$ cat src/rtl/gon_multicast_source_pkg.sv
// Shared definitions for the GON multicast source.
// Holds the controller state encoding and the default tag/id and payload
// widths used by gon_multicast_source and its FIFO.
package gon_multicast_source_pkg;

    typedef enum logic [1:0] {
        ST_IDLE   = 2'd0,
        ST_CONFIG = 2'd1,
        ST_RUN    = 2'd2
    } gon_state_t;

    localparam int GON_ID_LEN    = 4;
    localparam int GON_VALUE_LEN = 32;

endpackage

$ cat src/rtl/gon_multicast_source_fifo.sv
// gon_source_fifo: outgoing buffer of the GON multicast source.
// Ports:
//   clk, rst            clock, synchronous active-high reset
//   push_valid/ready    producer handshake, push_data written on acceptance
//   pop                 request to drop the head (ignored when empty)
//   head                entry at the read pointer
//   empty, full         occupancy flags
// DEPTH must be a power of two so the pointers wrap by natural overflow.
module gon_source_fifo #(
    parameter int WIDTH = 36,
    parameter int DEPTH = 4
) (
    input  logic             clk,
    input  logic             rst,
    input  logic             push_valid,
    output logic             push_ready,
    input  logic [WIDTH-1:0] push_data,
    input  logic             pop,
    output logic [WIDTH-1:0] head,
    output logic             empty,
    output logic             full
);

    localparam int PTR_W = $clog2(DEPTH);
    localparam int CNT_W = PTR_W + 1;

    logic [WIDTH-1:0] mem [DEPTH];
    logic [PTR_W-1:0] rd_ptr;
    logic [PTR_W-1:0] wr_ptr;
    logic [CNT_W-1:0] count;
    logic             do_push;
    logic             do_pop;

    assign empty      = (count == '0);
    assign full       = (count == CNT_W'(DEPTH));
    // A pop in the same cycle does not free a slot for this cycle's push.
    assign push_ready = !full;
    assign do_push    = push_valid & push_ready;
    assign do_pop     = pop & !empty;
    assign head       = mem[rd_ptr];

    always_ff @(posedge clk) begin
        if (do_push) begin
            mem[wr_ptr] <= push_data;
        end
    end

    always_ff @(posedge clk) begin
        if (rst) begin
            rd_ptr <= '0;
            wr_ptr <= '0;
            count  <= '0;
        end else begin
            if (do_push) wr_ptr <= wr_ptr + 1'b1;
            if (do_pop)  rd_ptr <= rd_ptr + 1'b1;
            case ({do_push, do_pop})
                2'b10:   count <= count + 1'b1;
                2'b01:   count <= count - 1'b1;
                default: count <= count;
            endcase
        end
    end

endmodule

$ cat src/rtl/gon_multicast_source.sv
// gon_multicast_source: programs the id scan chain of the GON controllers,
// then multicasts buffered (tag, value) words on the GON bus.
// Ports:
//   clk, rst                      clock, synchronous active-high reset
//   cfg_start, cfg_valid/ready,   host id programming stream,
//   cfg_id, cfg_done              cfg_done pulses once the chain is loaded
//   set_id, id_out                scan chain drive
//   in_valid/ready, in_tag,       producer stream into the FIFO
//   in_value
//   tag, enable, value, ready     GON bus (ready = OR of controller ready_out)
//   busy                          programming or data pending
// Optional macro GON_SOURCE_PERF_EN adds perf_xfers / perf_stalls
// saturating counters of completed and stalled bus cycles.
//
// state  | meaning
// IDLE   | waiting for cfg_start
// CONFIG | shifting CHAIN_LEN ids into the scan chain
// RUN    | draining the FIFO onto the GON bus
module gon_multicast_source
    import gon_multicast_source_pkg::*;
#(
    parameter int ID_LEN     = GON_ID_LEN,
    parameter int VALUE_LEN  = GON_VALUE_LEN,
    parameter int FIFO_DEPTH = 4,
    parameter int CHAIN_LEN  = 8
) (
    input  logic                 clk,
    input  logic                 rst,
    input  logic                 cfg_start,
    input  logic                 cfg_valid,
    output logic                 cfg_ready,
    input  logic [ID_LEN-1:0]    cfg_id,
    output logic                 cfg_done,
    output logic                 set_id,
    output logic [ID_LEN-1:0]    id_out,
    input  logic                 in_valid,
    output logic                 in_ready,
    input  logic [ID_LEN-1:0]    in_tag,
    input  logic [VALUE_LEN-1:0] in_value,
    output logic [ID_LEN-1:0]    tag,
    output logic                 enable,
    output logic [VALUE_LEN-1:0] value,
    input  logic                 ready,
    output logic                 busy
`ifdef GON_SOURCE_PERF_EN
    ,
    output logic [31:0]          perf_xfers,
    output logic [31:0]          perf_stalls
`endif
);

    localparam int SLOT_W = (CHAIN_LEN > 1) ? $clog2(CHAIN_LEN) : 1;
    localparam int ENTRY_W = ID_LEN + VALUE_LEN;

    gon_state_t          state;
    logic [SLOT_W-1:0]   slot_cnt;
    logic [ENTRY_W-1:0]  head;
    logic                fifo_empty;
    logic                fifo_full;
    logic                fifo_pop;

    gon_source_fifo #(
        .WIDTH (ENTRY_W),
        .DEPTH (FIFO_DEPTH)
    ) u_fifo (
        .clk        (clk),
        .rst        (rst),
        .push_valid (in_valid),
        .push_ready (in_ready),
        .push_data  ({in_tag, in_value}),
        .pop        (fifo_pop),
        .head       (head),
        .empty      (fifo_empty),
        .full       (fifo_full)
    );

    // Gating with rst keeps a reset during programming from emitting one
    // last shift into the chain while the state register is still CONFIG.
    assign cfg_ready = (state == ST_CONFIG) & !rst;
    assign set_id    = cfg_ready & cfg_valid;
    assign id_out    = set_id ? cfg_id : '0;

    assign enable    = (state == ST_RUN) & !fifo_empty;
    assign fifo_pop  = enable & ready;
    assign tag       = fifo_empty ? '0 : head[ENTRY_W-1 -: ID_LEN];
    assign value     = enable ? head[VALUE_LEN-1:0] : '0;
    assign busy      = (state == ST_CONFIG) | !fifo_empty;

    always_ff @(posedge clk) begin
        if (rst) begin
            state    <= ST_IDLE;
            slot_cnt <= '0;
            cfg_done <= 1'b0;
        end else begin
            cfg_done <= 1'b0;
            case (state)
                ST_IDLE: begin
                    if (cfg_start) begin
                        state    <= ST_CONFIG;
                        slot_cnt <= '0;
                    end
                end
                ST_CONFIG: begin
                    if (cfg_valid) begin
                        if (slot_cnt == SLOT_W'(CHAIN_LEN - 1)) begin
                            state    <= ST_RUN;
                            cfg_done <= 1'b1;
                            slot_cnt <= '0;
                        end else begin
                            slot_cnt <= slot_cnt + 1'b1;
                        end
                    end
                end
                ST_RUN: begin
                    // Reprogramming only once nothing is left to deliver.
                    if (cfg_start && fifo_empty) begin
                        state    <= ST_CONFIG;
                        slot_cnt <= '0;
                    end
                end
                default: state <= ST_IDLE;
            endcase
        end
    end

`ifdef GON_SOURCE_PERF_EN
    always_ff @(posedge clk) begin
        if (rst) begin
            perf_xfers  <= '0;
            perf_stalls <= '0;
        end else begin
            if (enable && ready && perf_xfers != '1)
                perf_xfers <= perf_xfers + 1'b1;
            if (enable && !ready && perf_stalls != '1)
                perf_stalls <= perf_stalls + 1'b1;
        end
    end
`else
    // Performance counters not built.
`endif

    logic unused_full;
    assign unused_full = fifo_full;

endmodule

$ cat config.mk
export PLATFORM = asap7
export DESIGN_NAME = gon_multicast_source
export DESIGN_NICKNAME = d
export VERILOG_FILES = /design/src/rtl/gon_multicast_source_pkg.sv /design/src/rtl/gon_multicast_source_fifo.sv /design/src/rtl/gon_multicast_source.sv
export SDC_FILE = /design/constraint.sdc
export NUM_CORES = 1
export LEC_CHECK = 0
export BUFFER_PORTS_ARGS = -buffer_cell BUFx3_ASAP7_75t_R
export CAP_MARGIN = 20
export CORE_MARGIN = 1
export CORE_UTILIZATION = 43
export CORNER = TC
export DETAILED_ROUTE_END_ITERATION = 12
export GPL_TIMING_DRIVEN = 0
export PLACE_DENSITY = 0.64
export SYNTH_ARGS = -nofsm -noshare
export SYNTH_HDL_FRONTEND = slang
export SYNTH_SLANG_ARGS = --single-unit
$ cat constraint.sdc
# times in ps, capacitances in fF
create_clock -name clk -period 705 [get_ports clk]
set_input_delay 70.5 -clock clk [delete_from_list [all_inputs] [get_ports clk]]
set_output_delay 70.5 -clock clk [all_outputs]
set_load 1 [all_outputs]
# --- Word-level counts from Yosys, hierarchy flattened ---
# Memories as Yosys holds them, arrays and structs flattened. A register that Yosys moved wholly into a read port is not among the register bits.
# Index checks and enable logic that the tools add are counted.
# W data, S select, Z words.
op_classes:
  add_sub_neg: 5
  eq_ne: 10
  mux: 19
  bitwise: 9
  reduce_logical: 11
ops:
  columns: ["op", "count"]
  rows:
  - ["$mux W32", 1]
  - ["$mux W2", 6]
  - ["$mux W3", 4]
  - ["$pmux W3 S3", 1]
  - ["$mux W4", 2]
  - ["$reduce_and A4 Y1", 2]
  - ["$add A3 B1 Y3 const B", 2]
  - ["$and A1 B1 Y1", 6]
  - ["$eq A3 B3 Y1 const B", 2]
  - ["$pmux W2 S3", 1]
  - ["$pmux W3 S2", 1]
  - ["$add A2 B1 Y2 const B", 2]
  - ["$eq A2 B1 Y1 const B", 2]
  - ["$eq A2 B2 Y1 const B", 2]
  - ["$ne A2 B1 Y1 const B", 2]
  - ["$ne A2 B2 Y1 const B", 2]
  - ["$logic_not A1 Y1", 3]
  - ["$logic_not A3 Y1", 1]
  - ["$mux W1", 3]
  - ["$reduce_bool A3 Y1", 1]
  - ["$reduce_or A3 Y1", 1]
  - ["$sub A3 B1 Y3 const B", 1]
  - ["$logic_not A2 Y1", 1]
  - ["$not A1 Y1", 2]
  - ["other kinds (3)", 3]
totals:
  regBits: 13
  ram_bits: 144
  inputBits: 46
  word_cells: 61
  n_memories: 1
mem_list:
  columns: ["name", "depth", "word_bits", "read_ports", "rd_clocked_by_memory_dff", "write_ports", "line", "rtl"]
  rows:
  - ["u_fifo.mem", 4, 36, 1, 1, 1, "gon_multicast_source_fifo.sv:27", "logic [WIDTH-1:0] mem [DEPTH];"]

# --- Depth between registers and ports, before layout ---
# Gate-level depths: netlist of run 1.
logic_depth:
  word_depth: 7
  depth_mapped: 7

# --- By module ---
# From an unflattened synthesis of run 1, not the netlist that was laid out.
hier_totals:
  cells_unflattened: 965
  hier_area_um2: 114.934
by_module_without_submodules:
  columns: ["module", "n_inst", "cells_per_inst", "area_each_um2", "seq_area_each_um2"]
  rows:
  - ["gon_source_fifo", 1, 875, 105.268, 44.615]
  - ["gon_multicast_source", 1, 90, 9.667, 1.750]

# --- Worst setup path after synthesis of run 1 ---
# Ideal clock, no wire load.
synth_timing:
  kind: "reg-to-output"
  from: "register u_fifo.count[1]"
  to: "output value[22]"
  arrival_ps: 207.4
  path_slack_ps: 427.1
  path_stages_with_launch: 6
  path_buffers: 2
  path_cell_list: "DFFHQNx1 BUFx6f NAND3x1 AND3x1 BUFx3 OA21x2"
synth_between:
  elab_chain_len: 4
synth_rtl:
  columns: ["element", "line", "rtl"]
  rows:
  - ["start: declaration", "gon_multicast_source_fifo.sv:30", "logic [CNT_W-1:0] count;"]
  - ["start signal: assignment", "gon_multicast_source_fifo.sv:57", "2'b10: count <= count + 1'b1;"]
  - ["start signal: assignment", "gon_multicast_source_fifo.sv:58", "2'b01: count <= count - 1'b1;"]
  - ["start signal: assignment", "gon_multicast_source_fifo.sv:59", "default: count <= count;"]
  - ["$logic_not A3 Y1", "gon_multicast_source_fifo.sv:34", "assign empty = (count == '0);"]
  - ["$logic_not A1 Y1", "gon_multicast_source.sv:83", "assign enable = (state == ST_RUN) & !fifo_empty;"]
  - ["$and A1 B1 Y1", "gon_multicast_source.sv:83", null]
  - ["net enable", "gon_multicast_source.sv:41", "output logic enable,"]
  - ["$mux W32", "gon_multicast_source.sv:86", "assign value = enable ? head[VALUE_LEN-1:0] : '0;"]
  - ["end: declaration", "gon_multicast_source.sv:42", "output logic [VALUE_LEN-1:0] value,"]
# The timed path passes the listed nets, and every way through them passes these cells.

==> results.tsv, run 1 <==
metric	value	unit
Synth Cell Area	112.7	um^2
final setup fails	0	
Max Root-Sink Buffers	2	
ratio of cells with drive above 1 in the final layout	0.3815	
Die Height	18.19	um
drt total wl	2.640	mm
worst ir drop on vdd	0.002686	V
Area growth, synth to finish	15.58	%
sw power	0.2211	mW
top cell type's share of synthesized area	0.4114	
core area	257.2	um^2
CTS Buf Count	17	
Die Span X	18.19	um
Comb pwr share	0.217	
Crit. End Element	primary output	
CP peak stage delay	86	ps
# rows	59	
Hold Crit Start	rst	
Synth Register Bits	159	
sequential fraction of design power	0.470	
worst-skew pair later-pin latency	85	ps
clk_skew	5.276	ps
Switching Share	0.2464	
Netlist cell types	34	
GR Overflow Total	0	
Slew @ Worst Pin	83.27	ps
post-synth top area cell	DFFHQNx1	
Fin Hold WS	6.186	ps
WL per Instance	2.243	um
hold crit path type	in2reg	
# clock sinks	159	
PD cells	6887	nW/um^2
global-route wire length before repair	4.024	mm
Slew HR	0.7398	
DR DRC count	0	
Via density	7.261	
total iterations of the first detailed-routing run	3	
starting density of the core	0.4382	
top cells by count, synth	DFFHQNx1 (159), INVx1 (158), AND3x1 (120)	
Synth warnings	1	
Mapped Nets	983	
final cell count without fillers	1177	
RSZ-0062 raised after global routing	false	
maxcap violations	0	
Antenna diodes	0	
FF-to-FF Start	u_fifo.count[0]	
maximum clock frequency	2308	MHz
M2 usage	0.2430	
internal power	0.6759	mW
delay-heaviest family, CP	buffers and inverters	
clock period minus worst slack	433.3	ps
post-synthesis sequential area ratio	0.4114	
post-CTS setup buffer count	0	
Static Leak	125.3	nW
PostCTS Resize Cnt	0	
outcome	finished clean	
Hold Fails Final Rpt	0	
Fillers	1413	
largest net degree at the start of global routing	17	
setup TNS	0	ps
Final ANT Viol Nets	0	
placed insts	1145	
CP startpoint kind	register	
hold_buf cts	0	
CTS tree	built	
period utilization	0.6146	
WS Path Type	reg2out	
Critical Path AT	363	ps
M3 usage	0.1888	
IO Pins	92	
Cell Chain, Critical Path	INVx1, BUFx2, OA211x2, OA21x2, BUFx3	
Main synth FF type	DFFHQNx1	
Iteration-0 DRC Markers	221	
Clk pwr share	0.314	
CP max FO	10	
slowest CP cell	DFFHQNx1	
most numerous cell in the Yosys netlist	DFFHQNx1	
dominant cells by area after synthesis	DFFHQNx1 (41%), AND3x1 (9.3%), OA211x2 (8.1%), OA21x2 (7.1%), AO21x1 (6.4%)	
Tot GR Track Use	0.09770	
GR Layer Usage M4	0.02619	
Port Buf Inserts	90	
WP buf/inv	3	
GP Congestion	0.5672	
CTS root buf	BUFx4	
data required time of the worst path	635	ps
vias in the first global route	7682	
final core occ	0.5064	
Mapped Avg Cell Area	0.1203	um^2
nets	1092	
Reg clk slew, reported paths	16	ps
Syn Inst Count	937	
DIE AREA	330.8	um^2
number of H-tree levels	4	
ys async rst share	0	
gr busiest metal	M2	
Slew Viols, Final	0	
vias	8546	
Detail Placement HPWL	1.790	mm
[per-layer routing]
layer  routed length (um)  vias up
M3                   1222      462
M2                   1137     4680
M5                     50        0
M6                      0        0
M7                      0        -
M1                      -     3349
M4                    230       55
[cell families after synthesis]
logic type,synth area share
AO/OA/AOI/OAI,0.2577
AND/OR/NAND/NOR,0.2076
buffers and inverters,0.1219
flip-flops,0.4114
XOR/XNOR,0.001423
[path summary, 6_finish.rpt]
path | endpoint | slack (ps) | depth (start not counted)
hold / removal | u_fifo.wr_ptr[1] | 6 | 2
setup reg to reg | u_fifo.mem[2][16] | 446 | 7
hold reg to reg | u_fifo.mem[2][2] | 66 | 2
setup / recovery | value[30] | 272 | 5
[worst register-to-register path, delay by kind of cell, from the launching register on]
kind | cells | stage delay, ps
compound gates | 2 | 66
buf+inv | 3 | 83
flops | 1 | 54
simple gates | 2 | 42
[placed cells by master (no fill, tap or decap), types with 2 or more instances in the layout]
cell      instances
NOR2x1            3
AND3x1          120
OR3x1            39
BUFx2            48
BUFx6f           12
BUFx4f            3
INVx3             2
NAND2x2           4
INVx1           158
DFFHQNx1        159
AND4x1            2
AO21x1           82
AOI21x1           2
BUFx10           20
NAND2x1          75
OA211x2          78
BUFx3           109
AO21x2           30
AND2x2            9
OA21x2           78
OAI21x1           3
OR4x1             3
BUFx24            3
[registers in the layout (all words and copies together), names as in the netlist, named ones only]
signal / cells
cfg_done: 1
slot_cnt: 3
state: 2
u_fifo.count: 3
u_fifo.mem: 144
u_fifo.rd_ptr: 2
u_fifo.wr_ptr: 2
[power groups by stage]
stage	combinational (mW)	clock [mW]	sequential [mW]
2_1_floorplan	0.166	0	0.428
3_3_place_gp	0.191	0	0.430
3_5_place_dp	0.192	0	0.431
4_1_cts	0.194	0.283	0.422
5_1_grt	0.205	0.291	0.425
6_report	0.194	0.282	0.421
[metrics by stage]
stage                     setup WS, ps  cell area (um^2)  power, mW
after global routing             264.6             130.3     0.9204
after detailed placement         367.0             124.0     0.6226
after floorplan                  427.1             112.7     0.5941
final                            271.7             130.3     0.8971
after CTS                        277.2             130.3     0.8985
after global placement           365.6             124.0     0.6215
[cell type report]
cell class / count / area, um^2 / share of cell area
Clock buffer: 29 / 5.992 / 0.04600
Timing Repair Buffer: 90 / 7.873 / 0.06044
Clock inverter: 3 / 0.2479 / 0.001903
Tap cell: 118 / 3.441 / 0.02642
Inverter: 159 / 6.969 / 0.05350
Buffer: 77 / 6.765 / 0.05194
Multi-Input combinational cell: 542 / 52.60 / 0.4038
Sequential cell: 159 / 46.36 / 0.3559
Note: power is estimated with default switching activity, not from simulation.
==> run 2: changes to the inputs <==
ABC_AREA = 1   (was default)
PLACE_DENSITY = 0.67   (was 0.64)
clock period = 380 ps   (was 705 ps; I/O delays follow)
==> run 2 against run 1 <==
Synthesized area fell by 7.7%. Worst hold slack got worse by 2.7 ps. Register-to-register slack got worse by 360 ps. Highest routed layer unchanged. Synthesized cell count shrank 16%. Clock-buffer cell count down 3. Critical endpoint is now value[15]. First-iteration DRC count down 52%.
==> results.tsv, run 2 <==
metric	value	unit	change
delay-heaviest family, CP	buffers and inverters		
maximum clock frequency	2729	MHz	
Max Root-Sink Buffers	2		unchanged
Simple-Gate Fraction of Synth Area	0.1603		-0.04732
Total Power	1.776	mW	+98%
Fin Hold WS	3.499	ps	-2.687 ps
post-synth top area cell	DFFHQNx1		
WS Path Type	reg2out		
CP peak stage delay	58	ps	-27 ps
Static Leak	118.2	nW	-5.7%
Via density	6.844		-5.7%
Mapped Avg Cell Area	0.1327	um^2	+10%
Antenna diodes	0		unchanged
Critical Path AT	328	ps	-34 ps
vias in the first global route	7298		-5.0%
Main synth FF type	DFFHQNx1		
WL per Instance	2.019	um	-10%
Die Height	17.56	um	-3.5%
# rows	57		-3.4%
Tot GR Track Use	0.09012		-0.007580
M2 WL	911	um	-20%
slowest CP cell	DFFHQNx1		
largest registers	u_fifo.mem x144, slot_cnt x3, u_fifo.count x3		
IO Pins	92		unchanged
CP startpoint kind	register		
core area	238.5	um^2	-7.3%
area share of fa/ha/maj cells after synthesis	0		unchanged
Slew HR	0.7265		-0.01326
PD cells	13970	nW/um^2	+100%
WP buf/inv	4		+1
most frequent cells in the layout	AO21x1 (220), DFFHQNx1 (159), BUFx2 (108), BUFx3 (103)		
DIE AREA	308.2	um^2	-6.8%
Cell Chain, Critical Path	INVx2, NOR2x1, OAI21x1, BUFx2, BUFx4f, AOI21x1, BUFx3		
Area growth, synth to finish	22.21	%	
main combinational cell family by area after synthesis	compound AO/OA/AOI/OAI gates		
final setup fails	0		unchanged
clock period minus worst slack	366.4	ps	
hold crit path type	in2reg		
period utilization	0.9642		
PnR worst setup slack	13.60	ps	-258.1 ps
ys async rst share	0		unchanged
RSZ-0062 raised after global routing	true		
data required time of the worst path	342	ps	-292 ps
Final ANT Viol Nets	0		unchanged
drt total wl	2.215	mm	-16%
vias	7508		-12%
# clock sinks	159		unchanged
Port Buf Inserts	90		unchanged
worst ir drop on vdd	0.005767	V	+110%
most common cell after layout, fill and taps aside	AO21x1		
XOR/XNOR share of the synthesized area	0.003083		+0.001660
Hold Fails Final Rpt	0		unchanged
ratio of cells with drive above 1 in the final layout	0.3591		-0.02239
post-synthesis sequential area ratio	0.4456		+0.03424
Crit. End Element	primary output		
largest net degree at the start of global routing	17		unchanged
Syn Inst Count	784		-16%
final core occ	0.5331		+0.02667
CTS root buf	BUFx4		
Slew Viols, Final	0		unchanged
dominant cells by area after synthesis	DFFHQNx1 (45%), AO21x1 (18%), OA21x2 (7.7%), NAND2x1 (6.7%), NOR2x1 (6.7%)		
Netlist cell types	21		-38%
dpl ws	63.59	ps	-303.4 ps
Iteration-0 DRC Markers	106		-52%
Synth Cell Area	104.0	um^2	-7.7%
global-route wire length before repair	3.524	mm	-12%
CTS Buf Count	17		unchanged
Mapped Nets	830		-16%
GP Congestion	0.5604		-1.2%
compound-gate portion of the synthesized area	0.3217		+0.06405
largest register by flop count	u_fifo.mem		
starting density of the core	0.4362		-0.001968
clk_skew	5.625	ps	+0.3485 ps
most numerous cell in the Yosys netlist	AO21x1		
DR DRC count	0		unchanged
maxcap violations	0		unchanged
M3 wire len	1.090	mm	-11%
CTS tree	built		
worst-skew pair later-pin latency	84	ps	about the same
total iterations of the first detailed-routing run	3		unchanged
Synth Register Bits	159		unchanged
Reg clk slew, reported paths	17	ps	about the same
top cells by count, synth	AO21x1 (220), DFFHQNx1 (159), NAND2x1 (80), NOR2x1 (80), OA21x2 (78)		
nets	1017		-6.9%
Slew @ Worst Pin	87.51	ps	+4.242 ps
Detail Placement HPWL	1.503	mm	-16%
CP max FO	10		unchanged
Die Span X	17.56	um	-3.5%
outcome	finished clean		
number of H-tree levels	4		unchanged
placed insts	988		-14%
final cell count without fillers	1097		-6.8%
top cell type's share of synthesized area	0.4456		+0.03424
Synth warnings	1		unchanged
Detail Route M4 WL	164	um	-29%
max reg flops	144		unchanged
GR Overflow Total	0		unchanged
-- run 2: power breakdown --
group	internal [mW]	total, mW	switching, mW
Sequential	0.737	0.833	0.0960
Combinational	0.259	0.438	0.180
Clock	0.311	0.504	0.193
-- run 2: area by class of cell --
cell class	count	area [um^2]
Fill cell	1317	111.4
Multi-Input combinational cell	539	50.48
Sequential cell	159	46.36
Timing Repair Buffer	168	13.57
Buffer	63	6.357
Clock buffer	26	5.570
Tap cell	114	3.324
Inverter	23	1.094
Clock inverter	5	0.3937
-- run 2: path summary, 6_finish.rpt --
check,start,to,slack (ps),cells past startpoint
worst max-delay path,state[0],value[15],14,7
worst min-delay path,ready,u_fifo.rd_ptr[0],3,4
worst max register to register,u_fifo.count[1],u_fifo.mem[0][17],82,9
worst min register to register,u_fifo.mem[1][30],u_fifo.mem[1][30],65,2
-- run 2: kinds of logic (layout without fill, tap and decap cells) --
group,Yosys count,count (layout)
AOI/OAI and AO/OA,351,351
and+or+nand+nor,186,186
DFF,159,159
buffers and inverters,86,285
xor gates and xnor gates,2,2
-- run 2: worst reg2reg max path, stage delays in order (launching register included) --
cell	delay (ps)
DFFHQNx1	74
NAND2x2	27
OA21x2	28
BUFx6f	20
INVx3	12
OR3x1	30
BUFx6f	24
BUFx6f	31
NAND2x1	16
OA21x2	22
-- run 2: per-layer routing --
layer	vias up	global-route usage	part of all wire
M1	3024	-	-
M2	4105	0.2062	0.41
M3	314	0.1863	0.49
M4	65	0.02515	0.074
M5	0	0.02058	0.022
M6	0	0	0
M7	-	0	0
-- run 2: what timing repair did --
action / CTS / global route
setup buffers: 1 / 0
hold endpoints to repair: 149 / 0
hold buffers: 77 / 0
endpoints found under the setup margin: 35 / 24
gates resized for setup: 9 / 5
-- run 2: metrics by stage --
step	instance area [um^2]	setup TNS (ps)
after floorplan	104.0	0
after global placement	115.2	0
after detailed placement	115.2	0
after CTS	127.1	0
after global routing	127.2	-0.7346
final	127.2	0
==> run 3: changes to the inputs <==
PLACE_DENSITY = 0.66   (was 0.67)
==> run 3 against run 2 <==
Cell area is 0.63% lower. Largest power group unchanged. Critical path type unchanged. Register-to-register slack better by 3 ps. Critical path depth stayed put.
==> results.tsv, run 3 (synthesized netlist as in run 2, its figures left out) <==
metric	value	unit	change
GR Overflow Total	0		unchanged
Slew HR	0.7281		+0.001578
global-route wire length before repair	3.551	mm	+0.77%
DR DRC count	0		unchanged
Critical Path AT	327	ps	about the same
Final ANT Viol Nets	0		unchanged
maxcap violations	0		unchanged
Hold Fails Final Rpt	0		unchanged
max reg flops	144		unchanged
register area	46.36	um^2	unchanged
Tot GR Track Use	0.09072		+0.0005952
maximum clock frequency	2739	MHz	+0.35%
clock period minus worst slack	365.1	ps	-1.283 ps
PnR worst setup slack	14.89	ps	+1.283 ps
sw power	0.4688	mW	about the same
Antenna diodes	0		unchanged
multi-input logic area	50.48	um^2	unchanged
largest registers	u_fifo.mem x144, slot_cnt x3, u_fifo.count x3		
CP startpoint kind	register		
Crit. End Element	primary output		
clk_skew	6.691	ps	+1.066 ps
WS Path Type	reg2out		
worst ir drop on vdd	0.004377	V	-24%
Comb pwr share	0.256		+0.009
FF-to-FF Start	u_fifo.count[1]		
number of H-tree levels	4		unchanged
largest net degree at the start of global routing	17		unchanged
Via density	6.785		-0.86%
Iteration-0 DRC Markers	107		+0.94%
final setup fails	0		unchanged
CP max FO	10		unchanged
RSZ-0062 raised after global routing	true		
CTS root buf	BUFx4		
Die Height	17.56	um	unchanged
CP endpoint	value[13]		
worst reg-to-reg path cell count	9		unchanged
Die Span X	17.56	um	unchanged
most frequent cells in the layout	AO21x1 (220), DFFHQNx1 (159), BUFx2 (108), BUFx3 (103)		
Static Leak	116.7	nW	-1.2%
core area	238.5	um^2	unchanged
period utilization	0.9608		-0.003378
vias	7450		-0.77%
vias in the first global route	7211		-1.2%
PD cells	13560	nW/um^2	-2.9%
R2R setup slack	85	ps	+3 ps
GP Congestion	0.5560		-0.79%
sequential fraction of design power	0.486		+0.017
Port Buf Inserts	90		unchanged
Switching Share	0.2736		+0.009726
Area growth, synth to finish	21.44	%	
CTS tree	built		
internal power	1.244	mW	-4.8%
hold crit path type	in2reg		
WL per Instance	2.030	um	+0.54%
# clock sinks	159		unchanged
dpl ws	63.36	ps	-0.2258 ps
outcome	finished clean		
Slew Viols, Final	0		unchanged
largest register by flop count	u_fifo.mem		
Max Root-Sink Buffers	2		unchanged
Reg clk slew, reported paths	18	ps	about the same
worst-skew pair later-pin latency	86	ps	+2 ps
nets	1018		+0.098%
IO Pins	92		unchanged
starting density of the core	0.4362		unchanged
Fillers	1357		+3.0%
CTS Buf Count	17		unchanged
data required time of the worst path	342	ps	about the same
total iterations of the first detailed-routing run	3		unchanged
ratio of cells with drive above 1 in the final layout	0.3598		+0.0006513
Slew @ Worst Pin	87.01	ps	-0.5050 ps
final instance area	126.4	um^2	-0.63%
R2R Path End	u_fifo.mem[1][14]		
CP Launch Point	state[0]		
Detail Placement HPWL	1.503	mm	about the same
drt total wl	2.229	mm	+0.63%
# rows	57		unchanged
most common cell after layout, fill and taps aside	AO21x1		
Placed Area	115.2	um^2	unchanged
DIE AREA	308.2	um^2	unchanged
Clk pwr share	0.258		-0.026
==> run 3: cell types whose count changed in the layout (fill, tap and decap cells not counted) <==
cell	change
INVx3	+1
BUFx10	+1
INVx6	+1
BUFx24	-3
BUFx4f	+1
==> run 3: final cells by class <==
type,instances,area share
Multi-Input combinational cell,539,0.3995
Clock inverter,7,0.004616
Tap cell,114,0.02631
Inverter,23,0.008655
Buffer,63,0.05031
Clock buffer,24,0.03566
Timing Repair Buffer,169,0.1080
Sequential cell,159,0.3670
==> run 3: worst min-delay path by stage <==
| stage | endpoint | start | cells after the start |
|---|---|---|---|
| after floorplan | u_fifo.mem[3][31] | in_value[31] | 1 |
| after global placement | slot_cnt[1] | rst | 2 |
| after detailed placement | slot_cnt[1] | rst | 2 |
| after CTS | register | ready | 4 |
| after global routing | register | ready | 4 |
| final | register | ready | 4 |
==> run 3: power groups by stage <==
stage	Combinational [mW]	Sequential (mW)	Clock [mW]
after global placement	0.418	0.849	0
final	0.438	0.833	0.442
after floorplan	0.358	0.841	0
after global routing	0.462	0.841	0.462
after detailed placement	0.420	0.849	0
after CTS	0.439	0.834	0.445
==> run 3: stage by stage <==
step           TNS [ps]  hold slack [ps]  power [mW]  instances    util
3_5_place_dp          0            61.21       1.269        988  0.4832
2_1_floorplan         0            46.20       1.200        784       -
6_report              0            1.910       1.713       1098  0.5297
3_3_place_gp          0            60.72       1.267        988  0.4832
5_1_grt          -1.722           0.5887       1.764       1098  0.5297
4_1_cts               0            1.147       1.718       1097  0.5291
==> run 3: layer usage <==
metal / vias up / wire length [um] / global-route usage
M6: 0 / 0 / 0
M4: 52 / 157 / 0.02900
M5: 0 / 48 / 0.01819
M1: 3026 / - / -
M3: 316 / 1086 / 0.1838
M7: - / 0 / 0
M2: 4056 / 935 / 0.2110
==> run 3: what timing repair did <==
| action | CTS | global route |
|---|---|---|
| endpoints found under the setup margin | 35 | 12 |
| endpoints found under the hold margin | 149 | 1 |
| pin swaps | 1 | 0 |
| gates resized for setup | 9 | 5 |
| hold buffers | 77 | 1 |
| setup buffers | 1 | 0 |
==> run 3: worst max-delay path, stage by stage, from the launching register on <==
cell and delay [ps]:
DFFHQNx1 59, INVx2 18, NOR2x1 28, OAI21x1 16
BUFx2 36, BUFx4f 39, AOI21x1 20, BUFx3 21
